$ cat src/rtl/fft_frame_scaler_if.sv
// Avalon-ST complex-sample stream used on both sides of fft_frame_scaler.
//   DW : real/imag sample width (signed)
//   XW : exponent / applied-shift width (signed)
// Signals: valid, ready, error[1:0], sop, eop, re, im, expo.
// master drives the beat and reads ready; slave reads the beat and drives ready.
interface fft_frame_scaler_if #(
  parameter int DW = 12,
  parameter int XW = 6
);
  logic                 valid;
  logic                 ready;
  logic [1:0]           error;
  logic                 sop;
  logic                 eop;
  logic signed [DW-1:0] re;
  logic signed [DW-1:0] im;
  logic signed [XW-1:0] expo;

  modport master (output valid, error, sop, eop, re, im, expo, input ready);
  modport slave  (input valid, error, sop, eop, re, im, expo, output ready);
endinterface

$ cat src/rtl/fft_frame_scaler.sv
// Post-FFT block-floating-point renormaliser.
// Each accepted frame is scaled by 2^s, s = clamp(sink.expo + cfg_offset,
// -IN_W, OUT_W) latched at sop; negative shifts round half up, results
// saturate to OUT_W bits. Framing (sop/eop/length) is checked against
// FRAME_LEN and reported on source.error[1].
// Ports:
//   clk, reset  : clock, asynchronous active-high reset
//   cfg_offset  : signed exponent offset, sampled at sop
//   sink        : input stream (IN_W samples, EXP_W block exponent)
//   source      : output stream (OUT_W samples, EXP_W+1 applied shift)
//   sat_count   : saturated components in the last completed frame
//   frame_done  : pulse when an eop beat is accepted downstream
//   drop_count  : beats dropped outside a frame (saturating)
module fft_frame_scaler #(
  parameter int IN_W      = 12,
  parameter int OUT_W     = 16,
  parameter int EXP_W     = 6,
  parameter int FRAME_LEN = 512
) (
  input  logic                    clk,
  input  logic                    reset,
  input  logic signed [EXP_W-1:0] cfg_offset,
  fft_frame_scaler_if.slave       sink,
  fft_frame_scaler_if.master      source,
  output logic [15:0]             sat_count,
  output logic                    frame_done,
  output logic [15:0]             drop_count
);

  localparam int CNT_W = $clog2(FRAME_LEN);
  localparam int SW    = EXP_W + 1;
  localparam int WW    = IN_W + OUT_W + 1;
  localparam logic [CNT_W-1:0]     LAST  = CNT_W'(FRAME_LEN - 1);
  localparam logic signed [SW-1:0] S_MIN = SW'(-IN_W);
  localparam logic signed [SW-1:0] S_MAX = SW'(OUT_W);

  typedef enum logic {IDLE, IN_FRAME} state_t;

  // Full-precision scale: left shift, or round-half-up arithmetic right shift.
  function automatic logic signed [WW-1:0] f_scale(
    input logic signed [IN_W-1:0] x,
    input logic signed [SW-1:0]   s
  );
    logic signed [WW-1:0] xw;
    logic [SW-1:0]        sh;
    xw = WW'(x);
    if (!s[SW-1]) return xw <<< s;
    sh = -s;
    return (xw + (WW'(1) <<< (sh - SW'(1)))) >>> sh;
  endfunction

  // Returns {saturated, value}. In range iff all bits above the OUT_W sign bit
  // agree with it.
  function automatic logic [OUT_W:0] f_sat(input logic signed [WW-1:0] y);
    logic [WW-OUT_W:0] top;
    top = y[WW-1:OUT_W-1];
    if ((&top) || (~|top)) return {1'b0, y[OUT_W-1:0]};
    return {1'b1, y[WW-1], {(OUT_W-1){~y[WW-1]}}};
  endfunction

  state_t                r_state;
  logic [CNT_W-1:0]      r_cnt;
  logic signed [SW-1:0]  r_s;
  logic [15:0]           r_drop;

  logic                  r_v1, r_sop1, r_eop1;
  logic [1:0]            r_err1;
  logic signed [IN_W-1:0] r_re1, r_im1;
  logic signed [SW-1:0]  r_s1;

  logic                  r_o_valid, r_o_sop, r_o_eop;
  logic [1:0]            r_o_err;
  logic signed [OUT_W-1:0] r_o_re, r_o_im;
  logic signed [SW-1:0]  r_o_exp;

  logic [15:0]           r_acc, r_sat_count;

  logic                  w_en, w_uerr, w_done;
  logic signed [SW-1:0]  w_sum, w_s_new;
  logic signed [WW-1:0]  w_y_re, w_y_im;
  logic [OUT_W:0]        w_sr_re, w_sr_im;
  logic [1:0]            w_nsat;
  logic [16:0]           w_acc_sum;

  assign w_en   = ~r_o_valid | source.ready;
  assign w_uerr = |sink.error;
  assign w_done = r_o_valid & source.ready & r_o_eop;

  always_comb begin
    w_sum   = SW'(sink.expo) + SW'(cfg_offset);
    w_s_new = w_sum;
    if (w_sum < S_MIN)      w_s_new = S_MIN;
    else if (w_sum > S_MAX) w_s_new = S_MAX;
  end

  assign w_y_re  = f_scale(r_re1, r_s1);
  assign w_y_im  = f_scale(r_im1, r_s1);
  assign w_sr_re = f_sat(w_y_re);
  assign w_sr_im = f_sat(w_y_im);
  assign w_nsat  = (w_en & r_v1) ? ({1'b0, w_sr_re[OUT_W]} + {1'b0, w_sr_im[OUT_W]}) : 2'd0;
  assign w_acc_sum = {1'b0, r_acc} + {15'd0, w_nsat};

  // Framing FSM and stage 1. Beats that are not forwarded leave r_v1 low.
  always_ff @(posedge clk or posedge reset) begin
    if (reset) begin
      r_state <= IDLE;
      r_cnt   <= '0;
      r_s     <= '0;
      r_drop  <= '0;
      r_v1    <= 1'b0;
      r_sop1  <= 1'b0;
      r_eop1  <= 1'b0;
      r_err1  <= '0;
      r_re1   <= '0;
      r_im1   <= '0;
      r_s1    <= '0;
    end else if (w_en) begin
      r_v1 <= 1'b0;
      if (sink.valid) begin
        r_sop1 <= sink.sop;
        r_eop1 <= sink.eop;
        r_re1  <= sink.re;
        r_im1  <= sink.im;
        r_s1   <= r_s;
        r_err1 <= {1'b0, w_uerr};
        if (sink.sop) begin
          // sop always (re)starts a frame; inside a frame it is a framing error.
          r_v1    <= 1'b1;
          r_s     <= w_s_new;
          r_s1    <= w_s_new;
          r_cnt   <= CNT_W'(1);
          r_err1  <= {(r_state == IN_FRAME) | sink.eop, w_uerr};
          r_state <= sink.eop ? IDLE : IN_FRAME;
        end else if (r_state == IN_FRAME) begin
          r_v1 <= 1'b1;
          if (sink.eop) begin
            r_err1  <= {r_cnt != LAST, w_uerr};
            r_state <= IDLE;
          end else if (r_cnt == LAST) begin
            r_err1  <= {1'b1, w_uerr};
            r_eop1  <= 1'b1;
            r_state <= IDLE;
          end else begin
            r_cnt <= r_cnt + CNT_W'(1);
          end
        end else if (r_drop != '1) begin
          r_drop <= r_drop + 16'd1;
        end
      end
    end
  end

  // Stage 2: scaled, saturated output register. Held while stalled.
  always_ff @(posedge clk or posedge reset) begin
    if (reset) begin
      r_o_valid <= 1'b0;
      r_o_sop   <= 1'b0;
      r_o_eop   <= 1'b0;
      r_o_err   <= '0;
      r_o_re    <= '0;
      r_o_im    <= '0;
      r_o_exp   <= '0;
    end else if (w_en) begin
      r_o_valid <= r_v1;
      if (r_v1) begin
        r_o_sop <= r_sop1;
        r_o_eop <= r_eop1;
        r_o_err <= r_err1;
        r_o_re  <= w_sr_re[OUT_W-1:0];
        r_o_im  <= w_sr_im[OUT_W-1:0];
        r_o_exp <= r_s1;
      end
    end
  end

  // Saturations are counted as beats enter stage 2, so when the eop beat is
  // accepted the accumulator already holds the whole frame; a beat entering
  // stage 2 on that same edge seeds the next frame's count.
  always_ff @(posedge clk or posedge reset) begin
    if (reset) begin
      r_acc       <= '0;
      r_sat_count <= '0;
    end else if (w_done) begin
      r_sat_count <= r_acc;
      r_acc       <= {14'd0, w_nsat};
    end else if (w_acc_sum[16]) begin
      r_acc <= '1;
    end else begin
      r_acc <= w_acc_sum[15:0];
    end
  end

  assign sink.ready    = w_en;
  assign source.valid  = r_o_valid;
  assign source.sop    = r_o_sop;
  assign source.eop    = r_o_eop;
  assign source.error  = r_o_err;
  assign source.re     = r_o_re;
  assign source.im     = r_o_im;
  assign source.expo   = r_o_exp;
  assign sat_count     = r_sat_count;
  assign frame_done    = w_done;
  assign drop_count    = r_drop;

endmodule

$ cat src/flat_wrapper.sv
// flat-port wrapper written by rule: the top's interface ports become plain ports
module fft_frame_scaler_flat 
#(
  parameter int IN_W      = 12,
  parameter int OUT_W     = 16,
  parameter int EXP_W     = 6,
  parameter int FRAME_LEN = 512
)
  (clk, reset, cfg_offset, sat_count, frame_done, drop_count, sink_valid, sink_error, sink_sop, sink_eop, sink_re, sink_im, sink_expo, sink_ready, source_valid, source_error, source_sop, source_eop, source_re, source_im, source_expo, source_ready);
  fft_frame_scaler_if #(.DW(IN_W), .XW(EXP_W)) sink_i ();
  fft_frame_scaler_if #(.DW(OUT_W), .XW(EXP_W + 1)) source_i ();
  input  logic clk;
  input  logic reset;
  input  logic signed [EXP_W-1:0] cfg_offset;
  output logic [15:0] sat_count;
  output logic frame_done;
  output logic [15:0] drop_count;
  input wire logic [$bits(sink_i.valid)-1:0] sink_valid;
  input wire logic [$bits(sink_i.error)-1:0] sink_error;
  input wire logic [$bits(sink_i.sop)-1:0] sink_sop;
  input wire logic [$bits(sink_i.eop)-1:0] sink_eop;
  input wire logic [$bits(sink_i.re)-1:0] sink_re;
  input wire logic [$bits(sink_i.im)-1:0] sink_im;
  input wire logic [$bits(sink_i.expo)-1:0] sink_expo;
  output wire logic [$bits(sink_i.ready)-1:0] sink_ready;
  output wire logic [$bits(source_i.valid)-1:0] source_valid;
  output wire logic [$bits(source_i.error)-1:0] source_error;
  output wire logic [$bits(source_i.sop)-1:0] source_sop;
  output wire logic [$bits(source_i.eop)-1:0] source_eop;
  output wire logic [$bits(source_i.re)-1:0] source_re;
  output wire logic [$bits(source_i.im)-1:0] source_im;
  output wire logic [$bits(source_i.expo)-1:0] source_expo;
  input wire logic [$bits(source_i.ready)-1:0] source_ready;
  assign sink_i.valid = sink_valid;
  assign sink_i.error = sink_error;
  assign sink_i.sop = sink_sop;
  assign sink_i.eop = sink_eop;
  assign sink_i.re = sink_re;
  assign sink_i.im = sink_im;
  assign sink_i.expo = sink_expo;
  assign sink_ready = sink_i.ready;
  assign source_valid = source_i.valid;
  assign source_error = source_i.error;
  assign source_sop = source_i.sop;
  assign source_eop = source_i.eop;
  assign source_re = source_i.re;
  assign source_im = source_i.im;
  assign source_expo = source_i.expo;
  assign source_i.ready = source_ready;
  fft_frame_scaler #(.IN_W(IN_W), .OUT_W(OUT_W), .EXP_W(EXP_W), .FRAME_LEN(FRAME_LEN)) u_core (.clk(clk), .reset(reset), .cfg_offset(cfg_offset), .sink(sink_i), .source(source_i), .sat_count(sat_count), .frame_done(frame_done), .drop_count(drop_count));
endmodule
$ cat config.mk
export PLATFORM = ihp-sg13g2
export DESIGN_NAME = fft_frame_scaler_flat
export DESIGN_NICKNAME = d
export VERILOG_FILES = /design/src/rtl/fft_frame_scaler_if.sv /design/src/rtl/fft_frame_scaler.sv /design/src/flat_wrapper.sv
export SDC_FILE = /design/constraint.sdc
export NUM_CORES = 1
export LEC_CHECK = 0
export BUFFER_PORTS_ARGS = -buffer_cell sg13g2_buf_4
export CAP_MARGIN = 15
export CORE_ASPECT_RATIO = 1.4
export CORE_MARGIN = 17
export CORE_UTILIZATION = 30
export DETAILED_ROUTE_END_ITERATION = 6
export GPL_TIMING_DRIVEN = 0
export SYNTH_ARGS = -nofsm -noshare
export SYNTH_HDL_FRONTEND = slang
export SYNTH_SLANG_ARGS = --single-unit
$ cat constraint.sdc
create_clock -name clk -period 4.5 [get_ports clk]
set_clock_uncertainty 0.1 [all_clocks]
set_input_delay 0.675 -clock clk [delete_from_list [all_inputs] [get_ports clk]]
set_output_delay 0.675 -clock clk [all_outputs]
set_load 0.03 [all_outputs]
======== After elaboration in Yosys (flattened, before gate mapping) ========
Index checks and enable logic that the tools add are counted.
storage, ports and cells
  bits in registers ....................... 138
  bits in writable memories ............... 0
  memory bits (read-only) ................. 0
  memories ................................ 0
  output and inout bits ................... 78
  logic and storage cells ................. 99
  input port bits ......................... 44
  latch bits .............................. 0
operators by class
  shift operators ......................... 5
  add/subtract/negate cells ............... 9
  order comparisons ....................... 2
  multiplexer cells ....................... 34
  reductions and logical operators ........ 15
  $mul .................................... 0
  div/mod/pow operators ................... 0
  bitwise logic cells ..................... 10
  equality and inequality tests ........... 5
operator list
  kind                   count
  $mux 17                4
  $add 12x29->29         2
  $mux 29                2
  $sshl 12x7->29         2
  $sshr 29x7->29         2
  $mux 9                 4
  $mux 16                2
  $sshl 2x7->29 const A  1
  $reduce_and 14->1      2
  $reduce_or 14->1       2
  $mux 7                 3
  $add 16x2->17          1
  $add 16x1->16 const B  1
  $ne 16x16->1 const B   1
  $mux 1                 14
  $mux 2                 5
  $reduce_and 5->1       2
  $add 9x1->9 const B    1
  $eq 9x9->1 const B     1
  $ne 9x9->1 const B     1
  $add 6x6->7            1
  $gt 7x6->1 const B     1
  $lt 7x5->1 const B     1
  $neg 7->7              1
  12 further kinds       23

======== Longest topological paths before layout ========
Gate-level depths: netlist of run 1.
  word-level depth ........................ 16
  gate-level depth with buffers ........... 18
  mapped depth without buffers ............ 11

======== Worst setup path after synthesis of run 1 ========
OpenSTA, ideal clock, no wires.
  kind .................................... input to register
  start point ............................. input source_ready
  end point ............................... register u_core.r_drop[13], in the netlist u_core.drop_count[13]
  required time ........................... 4.274 ns
  buffers on the path ..................... 2
  stages .................................. 10
  library setup time ...................... 0.126 ns
  arrival ................................. 2.133 ns
  path slack .............................. 2.141 ns
  path through ............................ nand2b_1 buf_2 nand2_1 buf_1 nor4_1 nor2b_1 nor2b_1 nor2b_1 nand3_1 xnor2_1
between the ends
  cells in the longest elaborated chain, start to end .. 2
RTL lines
  what                        line                     source
  from (decl)                 flat_wrapper.sv:33       input wire logic [$bits(source_i.ready)-1:0] source_ready;
  $or 1x1->1                  fft_frame_scaler.sv:85   assign w_en = ~r_o_valid | source.ready;
  net sink_ready              flat_wrapper.sv:25       output wire logic [$bits(sink_i.ready)-1:0] sink_ready;
  $reduce_and 5->1 (no line)  n/a
  to (signal assigned)        fft_frame_scaler.sv:147  r_drop <= r_drop + 16'd1;
  to (decl)                   fft_frame_scaler.sv:64   logic [15:0] r_drop;
The timed path passes the listed nets, and every way through them passes these cells.
A chain may end at the register's enable or synchronous reset.

==> results of run 1 <==
state kept, by name, indices dropped and copies added, names as in the netlist, 6 cells and up:
name                flops
u_core.r_cnt            9
u_core.r_re1           12
u_core.r_im1           12
u_core.r_acc           16
u_core.r_s              6
u_core.source.im       16
u_core.drop_count      16
u_core.source.re       16
u_core.source.expo      6
u_core.sat_count       16
per-layer routing:
layer,global-route usage,up-vias,routed length [um]
Metal1,-,6879,-
Metal5,0.000666,-,543
Metal2,0.240,7054,32200
Metal3,0.153,1227,32800
Metal4,0.0379,63,14300
final timing paths:
path / startpoint / to
worst min-delay path: u_core.sat_count[4]$_DFFE_PP0P_ / u_core.sat_count[4]$_DFFE_PP0P_
worst max-delay path: u_core.r_s[1]$_DFFE_PP0P_ / u_core.r_acc[10]$_DFF_PP0_
worst max register to register: u_core.r_s[1]$_DFFE_PP0P_ / u_core.r_acc[10]$_DFF_PP0_
min in group asynchronous: reset / u_core.sat_count[8]$_DFFE_PP0P_
worst min register to register: u_core.sat_count[4]$_DFFE_PP0P_ / u_core.sat_count[4]$_DFFE_PP0P_
max in group asynchronous: reset / u_core.drop_count[15]$_DFFE_PP0P_
area by class of cell:
type	instances	area share
inverter	73	0.0143
multi-input combinational	1306	0.481
buffer	233	0.0934
clock buffer	49	0.0786
clock inverter	8	0.00154
sequential	136	0.236
timing repair buffer	259	0.0955
cells by family after synthesis:
group / after synthesis / synth area share
buffers and inverters: 306 / 0.131
multiplexers: 82 / 0.0710
flip-flops: 136 / 0.286
XOR/XNOR: 63 / 0.0393
AO/OA/AOI/OAI: 464 / 0.208
AND/OR/NAND/NOR: 697 / 0.265
worst max-delay path, delay by kind of cell (launching register included):
kind | cells | cell delay [ps]
AND/OR/NAND/NOR | 4 | 430
flip-flops | 1 | 210
buffers and inverters | 13 | 2240
AO/OA/AOI/OAI | 6 | 850
stage by stage:
| step | total power (uW) | hold slack (ps) | cells | worst slack (ps) | cell area, um^2 |
|---|---|---|---|---|---|
| after CTS | 7500 | 184 | 2064 | 631 | 28300 |
| after floorplan | 4150 | 162 | 1748 | 1190 | 23300 |
| final | 7550 | 179 | 2064 | 546 | 28300 |
| after detailed placement | 5320 | 178 | 2007 | 602 | 26000 |
| after global placement | 5150 | 177 | 1861 | 142 | 24900 |
| after global routing | 7860 | 195 | 2064 | 444 | 28300 |
power groups by stage:
stage	Clock [uW]	Combinational, uW	Sequential (uW)
after global routing	2250	3380	2240
final	2160	3180	2210
after floorplan	0	1740	2410
after detailed placement	0	3090	2230
after global placement	0	2910	2230
after CTS	2170	3110	2220
layout by cell type (no fill, tap or decap), types with 33 or more instances in the layout:
cell type,n
xnor2_1,46
a21o_1,33
mux2_1,71
nor2_1,134
nand2_1,172
buf_1,275
a21oi_1,98
nor3_1,50
nand2b_1,35
and2_1,47
dfrbpq_1,136
buf_16,59
inv_1,80
nand4_1,36
nand3_1,96
o21ai_1,187
a221oi_1,65
buf_4,138
a22oi_1,74
buf_2,51
==> impl_metrics.toml, run 1 <==
[pwr]
vdd_drop_max_uv = 5790
power.switching_uw = 2660
power.leakage_uw = 3.19
power_frac_comb = 0.422
p_seq_frac = 0.293
sw_frac_of_total = 0.352
p_clk_frac = 0.286
powerDensity_nw_per_um2 = 267
internal_power_uw = 4890

[detailed_routing]
detail_route.vias_per_cell = 7.38
ant_nets = 0
drc_errors = 0
finalWirelength_um = 79900
via_count = 15223
dr.first_iter.drc_count = 1654
routedWlPerCell_um = 38.7
first_pass_iters = 5

[critical_path]
cp_slowest_cell = "buf_1"
end_kind = "flip-flop"
crit_type = "reg -> reg"
critPathMaxFanout = 8
cp.arrival_ps = 4020
path_cells = "buf_16 -> buf_16 -> buf_1 -> buf_16 -> buf_1 -> buf_16 -> buf_1 -> buf_2 -> buf_1 -> a221oi_1 -> a21oi_1 -> nor2_1 -> a21oi_1 -> nor4_2 -> a21oi_2 -> nand2_2 -> a21oi_2 -> buf_8 -> buf_1 -> buf_4 -> buf_1 -> nand3_1 -> a221oi_1"
cp-start-kind = "flip-flop"
reg2regPathDepth = 23
r2r_slack_ps = 550
path_common_cell = "buf_1"
cp.required_ps = 4570
critPathMaxStageDelay_ps = 260

[logic_synthesis]
synth_flop_cell = "dfrbpq_1"
synth_area_um2 = 23300
syn-num-nets = 1792
synth_top_area_frac = 0.286
avgSynthCellArea_um2 = 13.3
yosys_warnings = 1
synth.ff_latch_count = 136
synthCells = 1748
ys_seq_area_frac = 0.286
synth_largest_area_cell = "dfrbpq_1"
synth_common_cells = "o21ai_1, nand2_1, dfrbpq_1"
ys_top_cells_by_area = "dfrbpq_1, o21ai_1, mux2_1"
yosysMostFrequentCell = "o21ai_1"
synth_cell_types = 41

[timing]
rsz0062_at_grt = "no"
slew-limit-headroom = 0.747
fmax_mhz = 253
min_period_over_period = 0.879
slew_viol_final = 0
hold_violations = 0
tightestPinTransition_ps = 636
min_period_ps = 3950
finalSetupViolations = 0
drv_fanout = 1
tns_ps = 0

[final_layout]
seq_area_um2 = 6660
nets = 2102
drive_gt1_frac = 0.142
area_growth_pct = 21.3
fillerInstances = 4966
n_antenna_cell = 0
multi_input_area_um2 = 13600
final_util = 0.370

[global_routing]
track_usage = 0.105
antenna_found_initial = 0
globalRouteOverflowTotal = 0
grt_max_degree = 17
grt_pass1_vias = 14713
grt_pass1_wl_um = 114000

[clock_network]
clock_path_buffers = 3
htree_levels = 5
cts_resized = 0
clk-insertion-delay-late_ps = 320
hold_buffers = 0
clkSinkCount = 136
cts_root_buf = "buf_16"
path_clk_slew_ps = 20
cts_setup_buffers = 0
tritoncts = "done"
cts_buffers = 49

[hold_path]
hold_depth = 2
hold_path.class = "reg -> reg"

[floorplan]
n_tap_cell = 0
ioPinCount = 122
die_h_um = 364
die_w_um = 270
start_util = 0.305
fp-row-count = 86
die_area_um2 = 98000
core_um2 = 76500

[run]
cap_violations = 0

[placement]
portBuffers = 113
gp_congestion = 0.567
dpl.hpwl_um = 65400

[outcome]
outcome = "finished, violations left"
violations = "max-fanout violations"
No activity file was read; power rests on OpenSTA's default activity.
==> run 2, diff against run 1 <==
--- a/config.mk
+++ b/config.mk
@@ -5,12 +5,12 @@
 export SDC_FILE = /design/constraint.sdc
 export NUM_CORES = 1
 export LEC_CHECK = 0
-export BUFFER_PORTS_ARGS = -buffer_cell sg13g2_buf_4
 export CAP_MARGIN = 15
-export CORE_ASPECT_RATIO = 1.4
+export CORE_ASPECT_RATIO = 0.5
 export CORE_MARGIN = 17
 export CORE_UTILIZATION = 30
 export DETAILED_ROUTE_END_ITERATION = 6
+export DONT_BUFFER_PORTS = 1
 export GPL_TIMING_DRIVEN = 0
 export SYNTH_ARGS = -nofsm -noshare
 export SYNTH_HDL_FRONTEND = slang
==> impl_metrics.toml, run 2 (synthesis results as in run 1) <==
[global_routing]
antenna_found_initial = 0
track_usage = 0.0995
grt_pass1_wl_um = 112000
grt_pass1_vias = 14115
grt_max_degree = 17
globalRouteOverflowTotal = 0

[hold_path]
hold_depth = 2
worstHoldStart = "u_core.r_cnt[8]$_DFFE_PP0P_"
worst_hold_path.endpoint = "u_core.r_cnt[8]$_DFFE_PP0P_"
hold_path.class = "reg -> reg"

[clock_network]
cts_root_buf = "buf_16"
clkSinkCount = 136
cts_setup_buffers = 0
clock_path_buffers = 3
cts_resized = 0
path_clk_slew_ps = 20
htree_levels = 5
tritoncts = "done"
clk-insertion-delay-late_ps = 300
hold_buffers = 0
cts_buffers = 49

[detailed_routing]
wl_metal3_um = 33100
drc_errors = 0
routedWlPerCell_um = 39.8
top_layer = "Metal5"
via_count = 14815
ant_nets = 0
finalWirelength_um = 77800
first_pass_iters = 7
dr.first_iter.drc_count = 1701
detail_route.vias_per_cell = 7.58
wl_metal2_um = 33800
wl_metal4_um = 9990

[floorplan]
ioPinCount = 122
die_area_um2 = 98900
die_w_um = 428
die_h_um = 231
core_um2 = 75900
n_tap_cell = 0
fp-row-count = 51
start_util = 0.307

[pwr]
power.leakage_uw = 3.24
vdd_drop_max_uv = 2910
powerDensity_nw_per_um2 = 273

[critical_path]
r2r_slack_ps = 510
reg2regPathDepth = 23
path_common_cell = "buf_1"
cp_slowest_cell = "buf_1"
r2r-end = "u_core.r_acc[10]$_DFF_PP0_"
end_kind = "flip-flop"
path_cells = "buf_16 -> buf_16 -> buf_1 -> buf_16 -> buf_1 -> buf_16 -> buf_1 -> buf_2 -> buf_1 -> a221oi_1 -> a21oi_1 -> nor2_1 -> a21oi_1 -> nor4_2 -> a21oi_2 -> nand2_2 -> a21oi_2 -> buf_8 -> buf_1 -> buf_4 -> buf_1 -> nand3_1 -> a221oi_1"
cp-start-kind = "flip-flop"
critPathMaxFanout = 8
r2r_start = "u_core.r_s[1]$_DFFE_PP0P_"
critPathMaxStageDelay_ps = 270
crit_type = "reg -> reg"
cp.required_ps = 4550
cp.arrival_ps = 4040

[timing]
hold_violations = 0
drv_fanout = 1
finalSetupViolations = 0
finalHoldWorstSlack_ps = 184
rsz0062_at_grt = "no"
tightestPinTransition_ps = 580
min_period_ps = 3990
min_period_over_period = 0.886
slew-limit-headroom = 0.769
tns_ps = 0
fmax_mhz = 251
slew_viol_final = 0

[final_layout]
area_growth_pct = 14.4
layout_common_cells = "buf_1, o21ai_1, nand2_1"
drive_gt1_frac = 0.0921
layout_commonest_cell = "buf_1"
n_antenna_cell = 0
nets = 1993

[placement]
dpl.hpwl_um = 63500
portBuffers = 0
gp_congestion = 0.576

[outcome]
violations = "max-fanout violations"
outcome = "finished, violations left"

[run]
cap_violations = 0
run 2: how the worst max path moves through the flow:
| stage | depth (start not counted) | start | endpoint | slack (ps) |
|---|---|---|---|---|
| 5_1_grt | 23 | u_core.r_s[1]$_DFFE_PP0P_ | u_core.r_acc[15]$_DFF_PP0_ | 300 |
| 3_3_place_gp | 1 | reset | u_core.source.re[13]$_DFFE_PP0P_ | 170 |
| 4_1_cts | 23 | u_core.r_s[1]$_DFFE_PP0P_ | u_core.r_acc[15]$_DFF_PP0_ | 600 |
| 6_report | 23 | u_core.r_s[1]$_DFFE_PP0P_ | u_core.r_acc[10]$_DFF_PP0_ | 510 |
| 2_1_floorplan | 1 | reset | u_core.drop_count[0]$_DFFE_PP0P_ | 1190 |
| 3_5_place_dp | 23 | u_core.r_s[1]$_DFFE_PP0P_ | u_core.r_acc[10]$_DFF_PP0_ | 630 |
run 2: area by class of cell:
class	count	area (um^2)
fillers	4950	49200
multi-input cells	1306	13600
flip-flops and latches	136	6660
plain buffers	233	2640
clock buffers	49	2220
repair buffers	150	1090
inverters	73	403
clock inverters	8	43.5
run 2: routing by layer:
layer / track usage / vias to the layer above
Metal3: 0.157 / 1113
Metal1: - / 6657
Metal5: 0.000513 / -
Metal4: 0.0175 / 111
Metal2: 0.232 / 6934
run 2: power by group:
part	switching (uW)	total (uW)	internal [uW]
clock	563	2150	1580
combinational	1670	2650	987
sequential	401	2490	2080
run 2: metrics by stage:
step	total power (uW)	setup slack, ps	instances	cell area (um^2)	utilization
final	7290	511	1955	26700	0.351
after global routing	7550	302	1955	26700	0.351
after CTS	7200	602	1955	26700	0.351
after detailed placement	5050	635	1898	24400	0.321
after global placement	4900	170	1748	23300	0.307
after floorplan	4150	1190	1748	23300	-
run 2: critical path, delay by kind of cell, from the launching register on:
kind	cells	cell delay, ps
flip-flops	1	210
buffers and inverters	13	2250
AND/OR/NAND/NOR	4	450
AO/OA/AOI/OAI	6	830
==> run 3, diff against run 2 <==
--- a/config.mk
+++ b/config.mk
@@ -5,6 +5,7 @@
 export SDC_FILE = /design/constraint.sdc
 export NUM_CORES = 1
 export LEC_CHECK = 0
+export ABC_AREA = 1
 export CAP_MARGIN = 15
 export CORE_ASPECT_RATIO = 0.5
 export CORE_MARGIN = 17
==> impl_metrics.toml, run 3 <==
[logic_synthesis]
synth_largest_area_cell = "dfrbpq_1"
syn-num-nets = 1612
yosysMostFrequentCell = "nand2_1"
synth_top_area_frac = 0.349
ys_top_cells_by_area = "dfrbpq_1, nand2_1, nor2_1"
ys_seq_area_frac = 0.349
synth_common_cells = "nand2_1, nor2_1, inv_1"
synth_cell_types = 33
yosys_warnings = 1
synth_area_um2 = 19100
synth_flop_cell = "dfrbpq_1"
avgSynthCellArea_um2 = 12.2
synth.ff_latch_count = 136
synthCells = 1568

[floorplan]
ioPinCount = 122
core_um2 = 61900
die_area_um2 = 82900
die_w_um = 391
start_util = 0.308
n_tap_cell = 0
fp-row-count = 46
die_h_um = 212

[detailed_routing]
detail_route.vias_per_cell = 6.62
dr.first_iter.drc_count = 662
via_count = 11462
ant_nets = 0
first_pass_iters = 5
routedWlPerCell_um = 29.4
drc_errors = 0
finalWirelength_um = 50900

[clock_network]
clkSinkCount = 136
path_clk_slew_ps = 20
clock_path_buffers = 3
clk-insertion-delay-late_ps = 300
hold_buffers = 0
htree_levels = 5
tritoncts = "done"
cts_root_buf = "buf_16"
cts_buffers = 49

[placement]
dpl.hpwl_um = 42000
gp_congestion = 0.482
post-place-cells = 1666
portBuffers = 0

[timing]
finalSetupViolations = 0
drv_fanout = 1
min_period_ps = 4240
min_period_over_period = 0.942
slew-limit-headroom = 0.880
hold_violations = 0
fmax_mhz = 236
tightestPinTransition_ps = 300
slew_viol_final = 0

[global_routing]
antenna_found_initial = 0
globalRouteOverflowTotal = 0
grt_pass1_vias = 11116
grt_pass1_wl_um = 76200
grt_max_degree = 17
track_usage = 0.0786

[outcome]
violations = "max-fanout violations"
outcome = "finished, violations left"

[final_layout]
area_growth_pct = 16.1
final_util = 0.358
layout.cells.non_filler = 1732
fillerInstances = 4054
nets = 1770
layout_common_cells = "nand2_1, nor2_1, inv_1"
n_antenna_cell = 0
layout_commonest_cell = "nand2_1"
drive_gt1_frac = 0.0658

[pwr]
powerDensity_nw_per_um2 = 302
vdd_drop_max_uv = 7280
power.leakage_uw = 2.61

[critical_path]
cp.arrival_ps = 4320
cp.required_ps = 4580
critPathMaxStageDelay_ps = 240
critPathMaxFanout = 8
cp-start-kind = "flip-flop"
crit_type = "reg -> reg"
cp_slowest_cell = "nor2_1"
end_kind = "flip-flop"

[run]
cap_violations = 0

[hold_path]
hold_path.class = "reg -> reg"
[run 3: changes by cell type in the layout (fill, tap and decap cells not counted), moves of 31 or more]
| cell | change |
|---|---|
| nor2_1 | +70 |
| a221oi_1 | -62 |
| a22oi_1 | -31 |
| nand2_1 | +35 |
| mux2_1 | -54 |
| nand3_1 | +34 |
| o21ai_1 | -34 |
| buf_1 | -106 |
| a21oi_1 | +60 |
| inv_1 | +108 |
| buf_2 | -41 |
[run 3: critical path: cells and delay by family, from the launching register on]
kind | cells | cell delay (ps)
compound gates | 5 | 550
buf+inv | 10 | 1300
flops | 1 | 170
simple gates | 16 | 2000
[run 3: stage by stage]
stage               cell area [um^2]  setup WS [ps]  total power (uW)  setup TNS [ps]  hold WS (ps)
finish                         22200            262              6700               0           184
detailed placement             19800            177              4530               0           181
global placement               19100            200              4430               0           178
global route                   22200          -13.9              7040           -40.4           191
floorplan                      19100           1180              3830               0           165
CTS                            22100            166              6670               0           186
[run 3: logic make-up (layout without fill, tap and decap cells)]
logic type	count (synthesis)	count (layout)	share of synthesized area
AOI/OAI and AO/OA	400	400	0.204
and+or+nand+nor	692	692	0.298
muxes	17	17	0.0162
DFF	136	136	0.349
buffers and inverters	268	432	0.0906
xor gates and xnor gates	55	55	0.0418
[run 3: final timing paths]
path,from,endpoint,slack [ps],cells past startpoint
min in group asynchronous,reset,u_core.source.re[14]$_DFFE_PP0P_,700,2
worst min register to register,u_core.r_cnt[5]$_DFFE_PP0P_,u_core.r_cnt[5]$_DFFE_PP0P_,180,2
worst min-delay path,u_core.r_cnt[5]$_DFFE_PP0P_,u_core.r_cnt[5]$_DFFE_PP0P_,180,2
worst max-delay path,u_core.r_s[6]$_DFFE_PP0P_,u_core.r_acc[10]$_DFF_PP0_,260,31
max in group asynchronous,reset,u_core.sat_count[7]$_DFFE_PP0P_,2580,6
worst max register to register,u_core.r_s[6]$_DFFE_PP0P_,u_core.r_acc[10]$_DFF_PP0_,260,31
[run 3: power breakdown]
group	internal (uW)	switching, uW
Sequential	2030	373
Combinational	724	1440
Clock	1580	545
Total	4330	2360
[run 3: layout make-up]
type	count	area [um^2]	area share
flip-flops and latches	136	6660	0.301
multi-input cells	1164	10700	0.483
plain buffers	85	717	0.0323
clock inverters	8	43.5	0.00197
inverters	183	1010	0.0457
repair buffers	107	797	0.0360
clock buffers	49	2220	0.100
[run 3: what timing repair did]
item / CTS / global route
resized for setup: 0 / 5
setup buffers: 0 / 9
endpoints found under the setup margin: 0 / 16
[run 3: layer usage]
metal   wire length, um  GRT usage
Metal2            26200      0.200
Metal4             3310    0.00382
Metal5                5          0
Metal3            21400      0.120
